<file path="config.mk">
export PLATFORM = ihp-sg13g2
export DESIGN_NAME = mips_control_unit_param_flat
export DESIGN_NICKNAME = d
export VERILOG_FILES = /design/src/rtl/mips_control_unit_param_if.sv /design/src/rtl/mips_control_unit_param.sv /design/src/flat_wrapper.sv
export SDC_FILE = /design/constraint.sdc
export NUM_CORES = 1
export LEC_CHECK = 0
export BUFFER_PORTS_ARGS = -buffer_cell sg13g2_buf_2
export CAP_MARGIN = 5
export CORE_AREA = 20 20 83 86
export CTS_CLUSTER_SIZE = 6
export DETAILED_ROUTE_END_ITERATION = 8
export DIE_AREA = 0 0 103 106
export PLACE_DENSITY_LB_ADDON = 0.12
export SLEW_MARGIN = 10
export SYNTH_ARGS = -nofsm -noshare
export SYNTH_HDL_FRONTEND = slang
export SYNTH_SLANG_ARGS = --single-unit
</file>
<file path="constraint.sdc">
create_clock -name clock -period 2.7 [get_ports clock]
set_input_delay 0.135 -clock clock [delete_from_list [all_inputs] [get_ports clock]]
set_output_delay 0.135 -clock clock [all_outputs]
set_load 0.01 [all_outputs]
</file>
<file path="src/rtl/mips_control_unit_param_if.sv">
// Control-unit bus: instruction fields and Zero in, datapath controls and status out.
interface mips_control_unit_param_if;
    logic [5:0] opcode;
    logic [5:0] funct;
    logic       Zero;

    logic       PCWrite;
    logic       IorD;
    logic       MemReadWrite;
    logic       IRWrite;
    logic       AluSrcA;
    logic       RegWrite;
    logic       RegDst;
    logic       AWrite;
    logic       BWrite;
    logic       AluOutWrite;
    logic       MDRWrite;
    logic [1:0] PCSource;
    logic [1:0] AluSrcB;
    logic [1:0] MemtoReg;
    logic [2:0] ALUOpOut;
    logic [5:0] State_out;
    logic       Halted;
    logic       IllegalOp;
    logic       InstrDone;

    modport master (
        input  opcode, funct, Zero,
        output PCWrite, IorD, MemReadWrite, IRWrite, AluSrcA, RegWrite, RegDst,
               AWrite, BWrite, AluOutWrite, MDRWrite, PCSource, AluSrcB, MemtoReg,
               ALUOpOut, State_out, Halted, IllegalOp, InstrDone
    );

    modport slave (
        output opcode, funct, Zero,
        input  PCWrite, IorD, MemReadWrite, IRWrite, AluSrcA, RegWrite, RegDst,
               AWrite, BWrite, AluOutWrite, MDRWrite, PCSource, AluSrcB, MemtoReg,
               ALUOpOut, State_out, Halted, IllegalOp, InstrDone
    );
endinterface

</file>
<file path="src/rtl/mips_control_unit_param.sv">
// Multicycle MIPS control FSM with a memory-latency wait counter, beq/bne on Zero
// and a selectable trap on unsupported instructions.
module mips_control_unit_param #(
    parameter int MEM_LATENCY     = 2,
    parameter bit TRAP_ON_ILLEGAL = 1'b0
) (
    input logic                       clock,
    input logic                       reset,
    mips_control_unit_param_if.master bus
);
    localparam int               CNT_W    = $clog2(MEM_LATENCY + 1);
    localparam logic [CNT_W-1:0] CNT_LAST = CNT_W'(MEM_LATENCY - 1);

    localparam logic [5:0] OP_RTYPE = 6'h00;
    localparam logic [5:0] OP_J     = 6'h02;
    localparam logic [5:0] OP_BEQ   = 6'h04;
    localparam logic [5:0] OP_BNE   = 6'h05;
    localparam logic [5:0] OP_LUI   = 6'h0F;
    localparam logic [5:0] OP_LW    = 6'h23;
    localparam logic [5:0] OP_SW    = 6'h2B;

    localparam logic [5:0] F_NOP    = 6'h00;
    localparam logic [5:0] F_BREAK  = 6'h0D;
    localparam logic [5:0] F_ADD    = 6'h20;
    localparam logic [5:0] F_SUB    = 6'h22;
    localparam logic [5:0] F_AND    = 6'h24;
    localparam logic [5:0] F_XOR    = 6'h26;

    localparam logic [2:0] ALU_ADD  = 3'd1;
    localparam logic [2:0] ALU_SUB  = 3'd2;
    localparam logic [2:0] ALU_AND  = 3'd3;
    localparam logic [2:0] ALU_XOR  = 3'd6;

    typedef enum logic [3:0] {
        S_FETCH      = 4'd0,
        S_FETCH_WAIT = 4'd1,
        S_DECODE     = 4'd2,
        S_ALU_EXEC   = 4'd3,
        S_ALU_WB     = 4'd4,
        S_MEM_ADDR   = 4'd5,
        S_MEM_ACCESS = 4'd6,
        S_LOAD_WB    = 4'd7,
        S_BRANCH     = 4'd8,
        S_LUI        = 4'd9,
        S_JUMP       = 4'd10,
        S_HALT       = 4'd11
    } state_t;

    typedef struct packed {
        logic       pc_write;
        logic       iord;
        logic       mem_read_write;
        logic       ir_write;
        logic       alu_src_a;
        logic       reg_write;
        logic       reg_dst;
        logic       a_write;
        logic       b_write;
        logic       alu_out_write;
        logic       mdr_write;
        logic [1:0] pc_source;
        logic [1:0] alu_src_b;
        logic [1:0] mem_to_reg;
        logic [2:0] alu_op;
        logic       halted;
        logic       illegal_op;
        logic       instr_done;
    } ctrl_t;

    state_t           state;
    state_t           state_next;
    state_t           dec_next;
    logic [CNT_W-1:0] cnt;
    logic [CNT_W-1:0] cnt_next;
    logic             wait_last;
    logic             dec_illegal;
    logic             dec_done;
    logic             is_store;
    ctrl_t            ctrl;
    ctrl_t            ctrl_out;

    assign wait_last = (cnt == CNT_LAST);
    assign is_store  = (bus.opcode == OP_SW);

    always_ff @(posedge clock) begin
        if (reset) begin
            state <= S_FETCH;
            cnt   <= '0;
        end else begin
            state <= state_next;
            cnt   <= cnt_next;
        end
    end

    // Instruction classification used when leaving DECODE.
    always_comb begin
        dec_next    = S_FETCH;
        dec_illegal = 1'b0;
        dec_done    = 1'b0;
        if (bus.opcode == OP_RTYPE) begin
            case (bus.funct)
                F_ADD, F_SUB, F_AND, F_XOR: dec_next = S_ALU_EXEC;
                F_NOP:                      dec_done = 1'b1;
                F_BREAK:                    dec_next = S_HALT;
                default:                    dec_illegal = 1'b1;
            endcase
        end else begin
            case (bus.opcode)
                OP_LW, OP_SW:   dec_next = S_MEM_ADDR;
                OP_BEQ, OP_BNE: dec_next = S_BRANCH;
                OP_LUI:         dec_next = S_LUI;
                OP_J:           dec_next = S_JUMP;
                default:        dec_illegal = 1'b1;
            endcase
        end
        if (dec_illegal) begin
            if (TRAP_ON_ILLEGAL) begin
                dec_next = S_HALT;
            end else begin
                dec_done = 1'b1;
            end
        end
    end

    always_comb begin
        ctrl       = '0;
        state_next = state;
        cnt_next   = cnt;
        case (state)
            S_FETCH: begin
                cnt_next   = '0;
                state_next = S_FETCH_WAIT;
            end
            S_FETCH_WAIT: begin
                cnt_next = cnt + CNT_W'(1);
                if (wait_last) begin
                    ctrl.ir_write  = 1'b1;
                    ctrl.pc_write  = 1'b1;
                    ctrl.alu_src_b = 2'b01;
                    ctrl.alu_op    = ALU_ADD;
                    state_next     = S_DECODE;
                end
            end
            S_DECODE: begin
                // ALUOut latches the branch target while the register file is read.
                ctrl.alu_src_b     = 2'b11;
                ctrl.alu_op        = ALU_ADD;
                ctrl.alu_out_write = 1'b1;
                ctrl.a_write       = 1'b1;
                ctrl.b_write       = 1'b1;
                ctrl.illegal_op    = dec_illegal;
                ctrl.instr_done    = dec_done;
                state_next         = dec_next;
            end
            S_ALU_EXEC: begin
                ctrl.alu_src_a     = 1'b1;
                ctrl.alu_out_write = 1'b1;
                case (bus.funct)
                    F_SUB:   ctrl.alu_op = ALU_SUB;
                    F_AND:   ctrl.alu_op = ALU_AND;
                    F_XOR:   ctrl.alu_op = ALU_XOR;
                    default: ctrl.alu_op = ALU_ADD;
                endcase
                state_next = S_ALU_WB;
            end
            S_ALU_WB: begin
                ctrl.reg_dst    = 1'b1;
                ctrl.reg_write  = 1'b1;
                ctrl.instr_done = 1'b1;
                state_next      = S_FETCH;
            end
            S_MEM_ADDR: begin
                ctrl.alu_src_a     = 1'b1;
                ctrl.alu_src_b     = 2'b10;
                ctrl.alu_op        = ALU_ADD;
                ctrl.alu_out_write = 1'b1;
                cnt_next           = '0;
                state_next         = S_MEM_ACCESS;
            end
            S_MEM_ACCESS: begin
                ctrl.iord           = 1'b1;
                ctrl.mem_read_write = is_store;
                cnt_next            = cnt + CNT_W'(1);
                if (wait_last) begin
                    if (is_store) begin
                        ctrl.instr_done = 1'b1;
                        state_next      = S_FETCH;
                    end else begin
                        ctrl.mdr_write  = 1'b1;
                        state_next      = S_LOAD_WB;
                    end
                end
            end
            S_LOAD_WB: begin
                ctrl.mem_to_reg = 2'b01;
                ctrl.reg_write  = 1'b1;
                ctrl.instr_done = 1'b1;
                state_next      = S_FETCH;
            end
            S_BRANCH: begin
                ctrl.alu_src_a  = 1'b1;
                ctrl.alu_op     = ALU_SUB;
                ctrl.pc_source  = 2'b01;
                ctrl.pc_write   = ((bus.opcode == OP_BEQ) &&  bus.Zero) ||
                                  ((bus.opcode == OP_BNE) && !bus.Zero);
                ctrl.instr_done = 1'b1;
                state_next      = S_FETCH;
            end
            S_LUI: begin
                ctrl.mem_to_reg = 2'b10;
                ctrl.reg_write  = 1'b1;
                ctrl.instr_done = 1'b1;
                state_next      = S_FETCH;
            end
            S_JUMP: begin
                ctrl.pc_source  = 2'b10;
                ctrl.pc_write   = 1'b1;
                ctrl.instr_done = 1'b1;
                state_next      = S_FETCH;
            end
            S_HALT: begin
                ctrl.halted = 1'b1;
                state_next  = S_HALT;
            end
            default: begin
                state_next = S_FETCH;
            end
        endcase
    end

    // Every output is forced low for the whole reset cycle.
    assign ctrl_out = reset ? '0 : ctrl;

    assign bus.PCWrite      = ctrl_out.pc_write;
    assign bus.IorD         = ctrl_out.iord;
    assign bus.MemReadWrite = ctrl_out.mem_read_write;
    assign bus.IRWrite      = ctrl_out.ir_write;
    assign bus.AluSrcA      = ctrl_out.alu_src_a;
    assign bus.RegWrite     = ctrl_out.reg_write;
    assign bus.RegDst       = ctrl_out.reg_dst;
    assign bus.AWrite       = ctrl_out.a_write;
    assign bus.BWrite       = ctrl_out.b_write;
    assign bus.AluOutWrite  = ctrl_out.alu_out_write;
    assign bus.MDRWrite     = ctrl_out.mdr_write;
    assign bus.PCSource     = ctrl_out.pc_source;
    assign bus.AluSrcB      = ctrl_out.alu_src_b;
    assign bus.MemtoReg     = ctrl_out.mem_to_reg;
    assign bus.ALUOpOut     = ctrl_out.alu_op;
    assign bus.Halted       = ctrl_out.halted;
    assign bus.IllegalOp    = ctrl_out.illegal_op;
    assign bus.InstrDone    = ctrl_out.instr_done;
    assign bus.State_out    = reset ? 6'd0 : {2'b00, state};
endmodule

</file>
<file path="src/flat_wrapper.sv">
// flat-port wrapper written by rule: the top's interface ports become plain ports
module mips_control_unit_param_flat 
#(
    parameter int MEM_LATENCY     = 2,
    parameter bit TRAP_ON_ILLEGAL = 1'b0
)
  (clock, reset, bus_opcode, bus_funct, bus_Zero, bus_PCWrite, bus_IorD, bus_MemReadWrite, bus_IRWrite, bus_AluSrcA, bus_RegWrite, bus_RegDst, bus_AWrite, bus_BWrite, bus_AluOutWrite, bus_MDRWrite, bus_PCSource, bus_AluSrcB, bus_MemtoReg, bus_ALUOpOut, bus_State_out, bus_Halted, bus_IllegalOp, bus_InstrDone);
  mips_control_unit_param_if bus_i ();
  input logic clock;
  input logic reset;
  input wire logic [$bits(bus_i.opcode)-1:0] bus_opcode;
  input wire logic [$bits(bus_i.funct)-1:0] bus_funct;
  input wire logic [$bits(bus_i.Zero)-1:0] bus_Zero;
  output wire logic [$bits(bus_i.PCWrite)-1:0] bus_PCWrite;
  output wire logic [$bits(bus_i.IorD)-1:0] bus_IorD;
  output wire logic [$bits(bus_i.MemReadWrite)-1:0] bus_MemReadWrite;
  output wire logic [$bits(bus_i.IRWrite)-1:0] bus_IRWrite;
  output wire logic [$bits(bus_i.AluSrcA)-1:0] bus_AluSrcA;
  output wire logic [$bits(bus_i.RegWrite)-1:0] bus_RegWrite;
  output wire logic [$bits(bus_i.RegDst)-1:0] bus_RegDst;
  output wire logic [$bits(bus_i.AWrite)-1:0] bus_AWrite;
  output wire logic [$bits(bus_i.BWrite)-1:0] bus_BWrite;
  output wire logic [$bits(bus_i.AluOutWrite)-1:0] bus_AluOutWrite;
  output wire logic [$bits(bus_i.MDRWrite)-1:0] bus_MDRWrite;
  output wire logic [$bits(bus_i.PCSource)-1:0] bus_PCSource;
  output wire logic [$bits(bus_i.AluSrcB)-1:0] bus_AluSrcB;
  output wire logic [$bits(bus_i.MemtoReg)-1:0] bus_MemtoReg;
  output wire logic [$bits(bus_i.ALUOpOut)-1:0] bus_ALUOpOut;
  output wire logic [$bits(bus_i.State_out)-1:0] bus_State_out;
  output wire logic [$bits(bus_i.Halted)-1:0] bus_Halted;
  output wire logic [$bits(bus_i.IllegalOp)-1:0] bus_IllegalOp;
  output wire logic [$bits(bus_i.InstrDone)-1:0] bus_InstrDone;
  assign bus_i.opcode = bus_opcode;
  assign bus_i.funct = bus_funct;
  assign bus_i.Zero = bus_Zero;
  assign bus_PCWrite = bus_i.PCWrite;
  assign bus_IorD = bus_i.IorD;
  assign bus_MemReadWrite = bus_i.MemReadWrite;
  assign bus_IRWrite = bus_i.IRWrite;
  assign bus_AluSrcA = bus_i.AluSrcA;
  assign bus_RegWrite = bus_i.RegWrite;
  assign bus_RegDst = bus_i.RegDst;
  assign bus_AWrite = bus_i.AWrite;
  assign bus_BWrite = bus_i.BWrite;
  assign bus_AluOutWrite = bus_i.AluOutWrite;
  assign bus_MDRWrite = bus_i.MDRWrite;
  assign bus_PCSource = bus_i.PCSource;
  assign bus_AluSrcB = bus_i.AluSrcB;
  assign bus_MemtoReg = bus_i.MemtoReg;
  assign bus_ALUOpOut = bus_i.ALUOpOut;
  assign bus_State_out = bus_i.State_out;
  assign bus_Halted = bus_i.Halted;
  assign bus_IllegalOp = bus_i.IllegalOp;
  assign bus_InstrDone = bus_i.InstrDone;
  mips_control_unit_param #(.MEM_LATENCY(MEM_LATENCY), .TRAP_ON_ILLEGAL(TRAP_ON_ILLEGAL)) u_core (.clock(clock), .reset(reset), .bus(bus_i));
endmodule
</file>
======== After elaboration in Yosys (flattened, before gate mapping) ========
Index checks and enable logic that the tools add are counted.
cells by class
  equality and inequality tests ........... 25
  reduce and logical (&&, ||, !) cells .... 21
  add/subtract/negate cells ............... 1
  muxes and demuxes ....................... 40
operator list
  operator                                       count
  == test 6 bit, second input constant           6
  one-hot mux 4 bit (7 select lines)             1
  2-to-1 mux 23 bit                              1
  2-to-1 mux 1 bit                               21
  == test 4 x 3 -> 1 bit, second input constant  4
  == test 4 bit, second input constant           4
  2-to-1 mux 4 bit                               4
  one-hot mux 4 bit (4 select lines)             1
  == test 6 x 3 -> 1 bit, second input constant  2
  == test 6 x 4 -> 1 bit, second input constant  2
  zero test 6 bit                                2
  one-hot mux 2 bit (2 select lines)             3
  one-hot mux 3 bit (4 select lines)             1
  OR reduction 6 bit                             2
  OR reduction 2 bit                             5
  one-hot mux 3 bit (3 select lines)             1
  OR reduction 3 bit                             3
  == test 4 x 2 -> 1 bit, second input constant  2
  one-hot mux 4 bit (2 select lines)             1
  == test 6 x 2 -> 1 bit, second input constant  1
  one-hot mux 1 bit (3 select lines)             2
  one-hot mux 2 bit (3 select lines)             1
  OR reduction 5 bit                             1
  == test 4 x 1 -> 1 bit, second input constant  1
  other kinds (12)                               15
word-level totals
  output and inout bits ................... 29
  register bits ........................... 6
  logic and storage cells ................. 89

======== Longest topological paths before layout ========
  depth in word-level cells ............... 7
  depth in mapped cells ................... 6

======== Worst setup path after synthesis ========
OpenSTA, ideal clock, no wires.
  kind .................................... register to output
  start point ............................. reg u_core.cnt[0]
  end point ............................... out bus_InstrDone
  path buffers ............................ 0
  arrival ................................. 0.804 ns
  required time ........................... 2.565 ns
  slack ................................... 1.761 ns
  stages on the path, launching flop included .. 6
  path through ............................ dfrbpq_1 > nor2b_2 > and3_1 > o21ai_1 > a221oi_1 > or2_1
on the way
  longest elaborated chain between the ends .. 4
ends and longest elaborated chain
  element                             line                            source
  from (decl)                         mips_control_unit_param.sv:73   logic [CNT_W-1:0] cnt;
  from (signal assigned)              mips_control_unit_param.sv:91   cnt <= cnt_next;
  == test 2 x 1 -> 1 bit              mips_control_unit_param.sv:82   assign wait_last = (cnt == CNT_LAST);
  2-to-1 mux 1 bit                    mips_control_unit_param.sv:184  if (wait_last) begin
  one-hot mux 1 bit (3 select lines)  mips_control_unit_param.sv:129  case (state)
  2-to-1 mux 23 bit                   mips_control_unit_param.sv:232  assign ctrl_out = reset ? '0 : ctrl;
  to (decl)                           flat_wrapper.sv:32              output wire logic [$bits(bus_i.InstrDone)-1:0] bus_InstrDone;
No other way between the ends.

======== Worst setup path after layout ========
  start point ............................. reg u_core.state[0]
  end point ............................... out bus_InstrDone
on the way
  longest elaborated chain between the ends .. 4
  elaborated cells between the ends (all ways) .. 10
  classes of those cells .................. eq/ne (7); mux (2); reduce/logical (1)
ends and longest elaborated chain
  element                                                  line                            source
  from (decl)                                              mips_control_unit_param.sv:70   state_t state;
  from (signal assigned)                                   mips_control_unit_param.sv:90   state <= state_next;
  == test 4 bit or == test 4 x 3 -> 1 bit (tied branches)  mips_control_unit_param.sv:129
  OR reduction 5 bit (no line)                             n/a
  one-hot mux 1 bit (3 select lines) *                     mips_control_unit_param.sv:129
  2-to-1 mux 23 bit *                                      mips_control_unit_param.sv:232
Mark *: on every way between the ends. The rest lies on a longest branch, timed or not.

==> qor.txt <==
Status = complete, no violations
Arr. time, crit path = 1.21 ns
Initial drt markers = 82
Design Area, Final = 2160 um^2
Netlist cell types = 37
Detailed Routing Iterations Pass 1 = 4
Residual DRC = 0
Hold_sp = bus_opcode[5]
Mapped Area = 1760 um^2
Wl on Metal2 = 2.39 mm
Largest net degree at the start of global routing = 9
Clk buf depth = 2
Critical Path RT = 2.57 ns
Seq/Total Area, Yosys = 16.7%
Slew Limit Fails = 0
Most common library cells after synthesis = nor2_1 (17), o21ai_1 (12), nand2_1 (11), nand2b_1 (8), nor2b_1 (8)
Port Buffers = 41
Count of final hold-check violations = 0
Cell depth of the worst flop-to-flop path = 7
Mean Syn Cell Area = 11.5 um^2
Startpoint types = flip-flop
Final HPWL from detailed placement = 3.90 mm
H-tree Lvls = 1
Clock sinks = 6
Metal4 WL post-DR = 173 um
CP max FO = 8
Tightest Hold Check Type = input pin to flip-flop
TritonCTS clock tree = built
Register bit total from synthesis = 6
Drt wl/cell = 23.0 um
Hold buffers post-CTS = 0
Final hold slack = 0.323 ns
Share of cells above drive strength 1 = 27.7%
P_leak = 108 nW
Antenna Nets Post-Route = 0
Worst-path clk slew = 0.04 ns
Slew Limit Headroom = 89.8%
Dpl cells = 199
Boundary pin count = 44
CTS root buffer = buf_2
Detailed Route WL = 4.65 mm
Worst skew pair latency = 0.14 ns
Initial antenna violation count = 0
Vias in the first global route = 1228
Fin crit period = 1.34 ns
Final setup violation count = 0
Synth area leaders = dfrbpq_1 (17%), nor2_1 (7.0%), o21ai_1 (6.2%)
Post-Syn Instances = 153
Final setup margin = 1.36 ns
Worst vdd ir = 2340 uV
TritonCTS Buffers = 3
Placed instance area = 2130 um^2
Reg area = 294 um^2
Initial Util = 46.7%
Hold depth = 4
Non-Filler Instances = 202
Worst setup EP type = output port
Postcts setup bufs = 0
GPL Wtd Cong = 0.569
Metal3 routed WL = 2.09 mm
Worst clock skew = 0.00440 ns
Reg2Reg Capture Point = u_core.cnt[1]$_SDFFE_PP0P_
Dominant synthesized flop cell = dfrbpq_1
Critical path type = flip-flop to output port
Multi-input logic area = 1300 um^2
Period Utilization, post-route = 49.7%
Yosys top cell by area = dfrbpq_1
Most common cell in the netlist = nor2_1
Crit path largest cell delay = 0.19 ns
Placement Setup Slack = 1.50 ns
First-pass GRT wire length = 7.39 mm
Core area = 3770 um^2
Worst Hold End = u_core.state[1]$_SDFFE_PP0P_
Num rows = 16
Via count = 1211
Critical R2R Launch = u_core.state[1]$_SDFFE_PP0P_
Fmax = 0.745 GHz
Crit-path cells = buf_1 -> buf_1 -> or2_1 -> o21ai_1 -> a221oi_1 -> or2_1 -> buf_2
Yosys warning total = 1
Sum Neg Setup Slack = 0 ns
Via density = 6.00
Slowest CP cell = buf_1
Max-fanout violation count = 0
PostCTS Resize Cnt = 0
Chip width = 103 um
Inserted Diodes = 0
Tap cells = 0
Share of Yosys cell area claimed by the top area cell type = 16.7%
P&R area growth vs syn = 22.5%
Die Height = 106 um
Die area = 10900 um^2
Least-Margin Pin Slew = 0.257 ns
GRT Resource Usage Total = 5.95%
P per Cell Area = 253 nW/um^2
RSZ-0062 raised after global routing = false
Filler Cell Count = 235
Final global-route overflow total = 0
R2R Setup Slk = 1.50 ns
Nets = 219
MaxCap Viol Count = 0
==> sequential cells by signal, indices dropped and copies added (netlist names) <==
| signal | flops |
|---|---|
| u_core.cnt | 2 |
| u_core.state | 4 |
==> where the power goes <==
part	switching [mW]	internal (mW)	total, mW
clock network	0.0192	0.0218	0.0411
registers	0.0187	0.152	0.171
logic	0.192	0.142	0.334
total	0.230	0.315	0.545
==> worst max-delay path: cells and delay by family (launching register included) <==
family | cells | cell delay, ns
compound gates | 2 | 0.22
buf+inv | 3 | 0.44
flops | 1 | 0.18
simple gates | 2 | 0.23
==> layer usage <==
metal | part of all wire (%) | track usage (%)
Metal2 | 51 | 14.9
Metal3 | 45 | 9.35
Metal4 | 3.7 | 0.460
Metal5 | 0 | 0
==> cells by family (layout without fill, tap and decap cells) <==
family	Yosys count	count (layout)	synth area share [%]
AND/OR/NAND/NOR	93	93	52.0
AO/OA/AOI/OAI	32	32	19.1
buffers and inverters	17	60	8.65
flip-flops	6	6	16.7
other	2	8	0.824
XOR/XNOR	2	2	1.65
multiplexers	1	1	1.03
==> layout make-up <==
class,instances,share of cell area [%]
Multi-Input combinational cell,128,60.3
Timing Repair Buffer,51,20.6
Sequential cell,6,13.6
Tie cell,8,2.69
Inverter,6,1.51
Clock buffer,3,1.26
==> worst max path at each step <==
stage | slack, ns | end | from | cells after the start
after CTS | 1.36 | bus_InstrDone | u_core.state[0]$_SDFFE_PP0P_ | 7
final | 1.36 | bus_InstrDone | u_core.state[0]$_SDFFE_PP0P_ | 7
after global routing | 1.22 | bus_InstrDone | u_core.state[0]$_SDFFE_PP0P_ | 7
after global placement | 1.52 | bus_InstrDone | bus_opcode[1] | 8
after detailed placement | 1.50 | bus_InstrDone | bus_opcode[1] | 8
after floorplan | 1.76 | bus_InstrDone | u_core.cnt[0]$_SDFFE_PP0P_ | 5
==> cell usage in the layout (no fill, tap or decap), types with 4 or more instances in the layout <==
cell type / count
a21oi_1: 6
dfrbpq_1: 6
nand2_1: 11
a22oi_1: 6
and2_1: 5
nor4_1: 4
nand3b_1: 7
or2_1: 6
nor2_1: 17
inv_1: 6
buf_1: 10
o21ai_1: 12
nand2b_1: 8
tiehi: 6
nor3_1: 6
buf_2: 44
nor2b_1: 8
a21o_1: 4
==> through the flow <==
step | util, % | power (mW)
after floorplan | - | 0.415
after global placement | 56.4 | 0.501
after detailed placement | 56.4 | 0.503
after CTS | 57.2 | 0.545
after global routing | 57.2 | 0.589
final | 57.2 | 0.545
(Power assumes the default switching activity.)
